==> config.mk <==
export PLATFORM = ihp-sg13g2
export DESIGN_NAME = collision_detect
export DESIGN_NICKNAME = d
export VERILOG_FILES = /design/src/rtl/pong_pkg.sv /design/src/rtl/paddle_hit.sv /design/src/rtl/collision_detect.sv
export SDC_FILE = /design/constraint.sdc
export NUM_CORES = 1
export LEC_CHECK = 0
export ABC_AREA = 1
export ABC_CLOCK_PERIOD_IN_PS = 1900
export BUFFER_PORTS_ARGS = -buffer_cell sg13g2_buf_4
export CAP_MARGIN = 20
export CORE_AREA = 18 18 95 117
export CTS_BUF_LIST = sg13g2_buf_16
export DETAILED_ROUTE_END_ITERATION = 8
export DIE_AREA = 0 0 113 135
export PLACE_DENSITY = 0.68
export SLEW_MARGIN = 30
export SYNTH_ARGS = -nofsm -noshare
export SYNTH_HDL_FRONTEND = slang
export SYNTH_SLANG_ARGS = --single-unit
export TNS_END_PERCENT = 50
==> constraint.sdc <==
create_clock -name clk -period 1.9 [get_ports clk]
set_input_delay 0.285 -clock clk [delete_from_list [all_inputs] [get_ports clk]]
set_output_delay 0.285 -clock clk [all_outputs]
set_load 0.02 [all_outputs]
==> src/rtl/pong_pkg.sv <==
// Shared playfield geometry and game-state encoding for the pong datapath.
// Sums are widened by one bit so edge arithmetic never wraps.
package pong_pkg;

    localparam int SCREEN_W  = 640;
    localparam int SCREEN_H  = 480;
    localparam int BALL_SIZE = 8;
    localparam int PADDLE_W  = 8;
    localparam int PADDLE_H  = 64;
    localparam int PADDLE_XL = 16;
    localparam int PADDLE_XR = 616;
    localparam int POS_W     = 10;

    typedef logic [POS_W-1:0] pos_t;
    typedef logic [POS_W:0]   pos_ext_t;

    typedef enum logic [1:0] {
        SERVE     = 2'd0,
        PLAY      = 2'd1,
        GAME_OVER = 2'd2
    } game_state_t;

    function automatic pos_ext_t ext(input pos_t v);
        return {1'b0, v};
    endfunction

endpackage

==> src/rtl/paddle_hit.sv <==
// Combinational overlap test between the ball and one paddle, qualified by
// the ball moving toward that paddle so a reversed ball cannot re-hit.
module paddle_hit
    import pong_pkg::*;
#(
    parameter bit RIGHT = 1'b0
) (
    input  logic [POS_W-1:0] bx,
    input  logic [POS_W-1:0] by,
    input  logic             bx_dir,
    input  logic [POS_W-1:0] py,
    output logic             hit
);

    localparam pos_ext_t PX    = pos_ext_t'(RIGHT ? PADDLE_XR : PADDLE_XL);
    localparam pos_ext_t PX_HI = pos_ext_t'((RIGHT ? PADDLE_XR : PADDLE_XL) + PADDLE_W);
    localparam pos_ext_t BALL  = pos_ext_t'(BALL_SIZE);
    localparam pos_ext_t PAD_H = pos_ext_t'(PADDLE_H);

    logic toward;
    logic x_overlap;
    logic y_overlap;

    always_comb begin
        toward    = (bx_dir == RIGHT);
        x_overlap = (ext(bx) <= PX_HI) && ((ext(bx) + BALL) > PX);
        y_overlap = ((ext(by) + BALL) > ext(py)) && (ext(by) < (ext(py) + PAD_H));
        hit       = toward && x_overlap && y_overlap;
    end

endmodule

==> src/rtl/collision_detect.sv <==
// Per-tick wall/paddle/goal detection feeding ball_movement, plus scoring
// and the SERVE -> PLAY -> GAME_OVER sequencing.
module collision_detect
    import pong_pkg::*;
#(
    parameter int SERVE_TICKS = 60,
    parameter int WIN_SCORE   = 7
) (
    input  logic             clk,
    input  logic             reset,
    input  logic             counter,
    input  logic [POS_W-1:0] bx,
    input  logic [POS_W-1:0] by,
    input  logic             bx_dir,
    input  logic             by_dir,
    input  logic [POS_W-1:0] lp_y,
    input  logic [POS_W-1:0] rp_y,
    output logic             paddle_collision,
    output logic             wall_collision,
    output logic             serve,
    output logic [3:0]       score_l,
    output logic [3:0]       score_r,
    output logic             game_over
);

    localparam int       TICK_W    = $clog2(SERVE_TICKS);
    localparam pos_ext_t WALL_LOW  = pos_ext_t'(SCREEN_H - BALL_SIZE);
    localparam pos_ext_t GOAL_R    = pos_ext_t'(SCREEN_W - BALL_SIZE);
    localparam logic [3:0] WIN     = 4'(WIN_SCORE);
    localparam logic [TICK_W-1:0] LAST_TICK = TICK_W'(SERVE_TICKS - 1);

    game_state_t       state_reg, state_next;
    logic [TICK_W-1:0] tick_reg, tick_next;
    logic [3:0]        score_l_reg, score_l_next;
    logic [3:0]        score_r_reg, score_r_next;
    logic              paddle_reg, paddle_next;
    logic              wall_reg, wall_next;

    logic hit_l, hit_r, wall_hit, point_l, point_r;

    paddle_hit #(.RIGHT(1'b0)) u_hit_l (
        .bx(bx), .by(by), .bx_dir(bx_dir), .py(lp_y), .hit(hit_l)
    );

    paddle_hit #(.RIGHT(1'b1)) u_hit_r (
        .bx(bx), .by(by), .bx_dir(bx_dir), .py(rp_y), .hit(hit_r)
    );

    // A miss on the left goal scores for the right player and vice versa;
    // a paddle hit on the same side always wins over the miss.
    always_comb begin
        wall_hit = (!by_dir && (by == '0)) || (by_dir && (ext(by) >= WALL_LOW));
        point_r  = !bx_dir && (bx == '0) && !hit_l;
        point_l  = bx_dir && (ext(bx) >= GOAL_R) && !hit_r;
    end

    always_comb begin
        state_next   = state_reg;
        tick_next    = tick_reg;
        score_l_next = score_l_reg;
        score_r_next = score_r_reg;
        paddle_next  = 1'b0;
        wall_next    = 1'b0;

        case (state_reg)
            SERVE: begin
                if (counter) begin
                    if (tick_reg == LAST_TICK) begin
                        state_next = PLAY;
                        tick_next  = '0;
                    end else begin
                        tick_next = tick_reg + 1'b1;
                    end
                end
            end
            PLAY: begin
                if (counter) begin
                    paddle_next = hit_l || hit_r;
                    tick_next   = '0;
                    if (point_r) begin
                        score_r_next = score_r_reg + 4'd1;
                        state_next   = (score_r_next == WIN) ? GAME_OVER : SERVE;
                    end else if (point_l) begin
                        score_l_next = score_l_reg + 4'd1;
                        state_next   = (score_l_next == WIN) ? GAME_OVER : SERVE;
                    end else begin
                        wall_next = wall_hit;
                    end
                end
            end
            GAME_OVER: ;
            default: state_next = SERVE;
        endcase
    end

    always_ff @(posedge clk) begin
        if (reset) begin
            state_reg   <= SERVE;
            tick_reg    <= '0;
            score_l_reg <= '0;
            score_r_reg <= '0;
            paddle_reg  <= 1'b0;
            wall_reg    <= 1'b0;
        end else begin
            state_reg   <= state_next;
            tick_reg    <= tick_next;
            score_l_reg <= score_l_next;
            score_r_reg <= score_r_next;
            paddle_reg  <= paddle_next;
            wall_reg    <= wall_next;
        end
    end

    assign paddle_collision = paddle_reg;
    assign wall_collision   = wall_reg;
    assign score_l          = score_l_reg;
    assign score_r          = score_r_reg;
    assign serve            = (state_reg != PLAY);
    assign game_over        = (state_reg == GAME_OVER);

endmodule
==> implementation parameters <==
Parameter                              Value

Final layout
  Final Core Density ... between 60% and 70%
  Layout-stage area growth over the synthesis result ... 36.2%
  Proportion of layout cells with a drive suffix above 1 ... a little over a fifth
  Largest register FFs ... 6
  Final Net Count ... around 430
  Antenna cell count ... 0
  Final instance count without filler cells ... around 390

Timing
  Headroom to the max-slew limit ... 93.2%
  Setup repair after global routing missed its margin ... no
  Final setup violation count ... 0
  Endpoints failing hold ... 0
  Minimum clock period ... 1.31 ns
  Actual slew at the worst max-slew pin ... approximately 0.17 ns
  Share of the clock period used by the worst path ... ~69%
  Number of pins exceeding their max-slew limit in the final report ... 0
  Max Clk Rate ... around 0.76 GHz
  TNS Setup ... 0 ns
  Worst-case clock skew ... approximately 0.00071 ns
  Pins over their fanout limit ... 0

Route
  Drt first-iter violations ... 86
  Total length of routed wires ... 6810 um
  DRT Pass-1 Iters ... 4
  Routed WL per cell ... ~18 um
  Routed vias/inst ... roughly 5.2
  Detailed-route via count ... ~2000
  Post-route ant nets ... 0
  DRC violation count after routing ... 0

Synth
  Flip-flop and latch count after synthesis ... 18
  Cells taking the most area after synthesis ... sg13g2_dfrbpq_1 (27%), sg13g2_nand2_1 (18%), sg13g2_inv_1 (9.2%)
  Distinct cell type count after synthesis ... 26
  Share of the yosys chip area belonging to registers ... between 20 and 30%
  Mean instance size in the synthesized netlist ... roughly 11 um2
  Syn Std Cell Area ... ~0.0032 mm2
  Library cell occupying the most area in the post-synthesis netlist ... sg13g2_dfrbpq_1
  Most common library cells after synthesis ... sg13g2_nand2_1 (82), sg13g2_inv_1 (55), sg13g2_nor2_1 (30)
  Most used DFF post-synth ... sg13g2_dfrbpq_1
  Area share of the largest cell type after synthesis ... 27.2%
  Syn. warnings ... 1
  Most used standard cell by instance count after synthesis ... sg13g2_nand2_1
  Post-Syn Instances ... a little over 300

Outcome
  Outcome ... finished, final reports clean

Clock network
  Total CTS buffers ... 5
  Maximum level of the CTS H-tree ... 2
  Clock-pin slew on the worst setup and hold paths ... about 0.02 ns
  Clock buffer depth ... 2
  Post-cts gate resize count ... 0
  CTS Sinks ... 18
  Buffer count from post-CTS setup fixing ... 0
  Clock Latency Late Sink ... approximately 0.13 ns
  Root cell of the clock tree ... sg13g2_buf_16
  Quantity of hold-fixing buffers added after cts ... 0
  CTS tree ... done

Global route
  Vias in the first global route ... between 2000 and 2500
  Antenna violations before repair ... 0
  Global-route total usage across every layer ... 6.50%
  Pin count of the biggest net entering global routing ... 9
  GRT Residual Overflow ... 0
  Global-route wire length before repair ... approximately 11000 um

Critical path
  Crit path capture type ... register
  Worst endpoint required time ... between 1.5 and 2 ns
  Critical Path Source Type ... input port
  Worst-path fanout max ... 7
  Data arrival, critical path ... between 1 and 1.5 ns
  Critical path type ... input port to register

Job
  Maximum capacitance violations ... 0

Power and ir drop
  PwrDens ... about 280 mW/mm2
  Worst IR Drop VDD ... approximately 3.2 mV
  Leakage ... roughly 190 nW

Die
  Count of standard-cell rows ... 25
  Core Region ... about 0.0072 mm2
  Total Die Area ... 0.0153 mm2
  Initial core utilization ... 44.9%
  IO Pins ... 57
  Die W ... between 100 and 150 um
  Chip height ... 135 um
  Count of inserted tapcells ... 0

Min path
  Type of the tightest min-delay check ... register to register

Placed design
  Final Wtd Congestion ... between 0.5 and 0.6
  Placed Instances ... ~380
  Count of buffers from port buffering ... 56
  Detail Placement HPWL ... about 6000 um
==> stage by stage <==
stage	setup slack, ns	hold slack (ns)	instance area (um2)	total power (W)
finish	0.586	0.282	4410	0.00123
global placement	0.462	0.282	4170	0.000712
detailed placement	0.459	0.281	4170	0.000714
CTS	0.598	0.287	4410	0.00123
floorplan	0.713	0.265	3360	0.000628
global route	0.427	0.301	4410	0.00127
==> final timing paths <==
check                     from          endpoint  slack, ns  cells past startpoint
setup / recovery         by[4]  paddle_collision       0.59                     14
hold / removal     tick_reg[5]       tick_reg[5]       0.28                      2
setup reg to reg  state_reg[1]        score_l[3]       0.60                     10
hold reg to reg    tick_reg[5]       tick_reg[5]       0.28                      2
==> routing by layer <==
metal / part of all wire (%) / track usage [%] / routed length, um
Metal5: 0 / 0 / 0
Metal4: 2.0 / 0 / 137
Metal3: 41 / 9.68 / 2810
Metal2: 57 / 17.2 / 3870
==> where the power goes <==
part | switching (W) | total (W) | internal [W]
clock | 0.000129 | 0.000514 | 0.000385
sequential | 0.00000129 | 0.000519 | 0.000518
combinational | 0.000102 | 0.000192 | 0.0000896
total | 0.000233 | 0.00123 | 0.000993
==> cells in the final DEF, fill, tap and decap left out <==
cell type,synthesis,routed
sg13g2_nand2_1,82,82
sg13g2_inv_1,55,57
sg13g2_buf_4,0,56
sg13g2_nor2_1,30,30
sg13g2_o21ai_1,21,21
sg13g2_dfrbpq_1,18,18
sg13g2_tiehi,1,18
sg13g2_a21oi_1,17,17
sg13g2_a22oi_1,14,14
sg13g2_nand3_1,12,12
sg13g2_nor3_1,12,12
sg13g2_nor2b_1,7,7
sg13g2_nand2_2,6,6
sg13g2_nor2_2,5,5
sg13g2_nand4_1,5,5
sg13g2_buf_16,0,5
sg13g2_inv_2,4,4
sg13g2_nor3_2,3,3
sg13g2_xor2_1,3,3
sg13g2_xnor2_1,3,3
sg13g2_nand3b_1,2,2
sg13g2_nor4_1,2,2
sg13g2_a221oi_1,1,1
sg13g2_nand2b_2,1,1
sg13g2_nand2b_1,1,1
sg13g2_nor2b_2,1,1
sg13g2_a21oi_2,1,1
sg13g2_buf_1,1,1
==> area by class of cell <==
class	count	area (um2)
clock inverter	2	10.9
multi-input combinational	229	2010
inverter	59	328
clock buffer	5	227
tie	18	131
timing repair buffer	57	820
fill	444	2800
sequential	18	882
==> cell families (layout without fill, tap and decap cells) <==
group / Yosys count / in the layout / synth area share, %
AOI/OAI and AO/OA: 54 / 54 / 16.2
other: 1 / 18 / 0.224
xor gates and xnor gates: 6 / 6 / 2.69
DFF: 18 / 18 / 27.2
and+or+nand+nor: 169 / 169 / 43.3
buffers and inverters: 60 / 123 / 10.4
==> critical path: stages <==
cell            delay, ns
sg13g2_buf_4         0.08
sg13g2_nand2_2       0.11
sg13g2_nor2_2        0.11
sg13g2_xnor2_1       0.17
sg13g2_inv_2         0.06
sg13g2_a22oi_1       0.09
sg13g2_nand2_1       0.08
sg13g2_nand2_1       0.04
sg13g2_nand2_1       0.05
sg13g2_nand2_1       0.04
sg13g2_nand2_1       0.04
sg13g2_nand2_1       0.04
sg13g2_nand2_2       0.05
sg13g2_a21oi_2       0.06
Power figures use the tool's default switching activity.
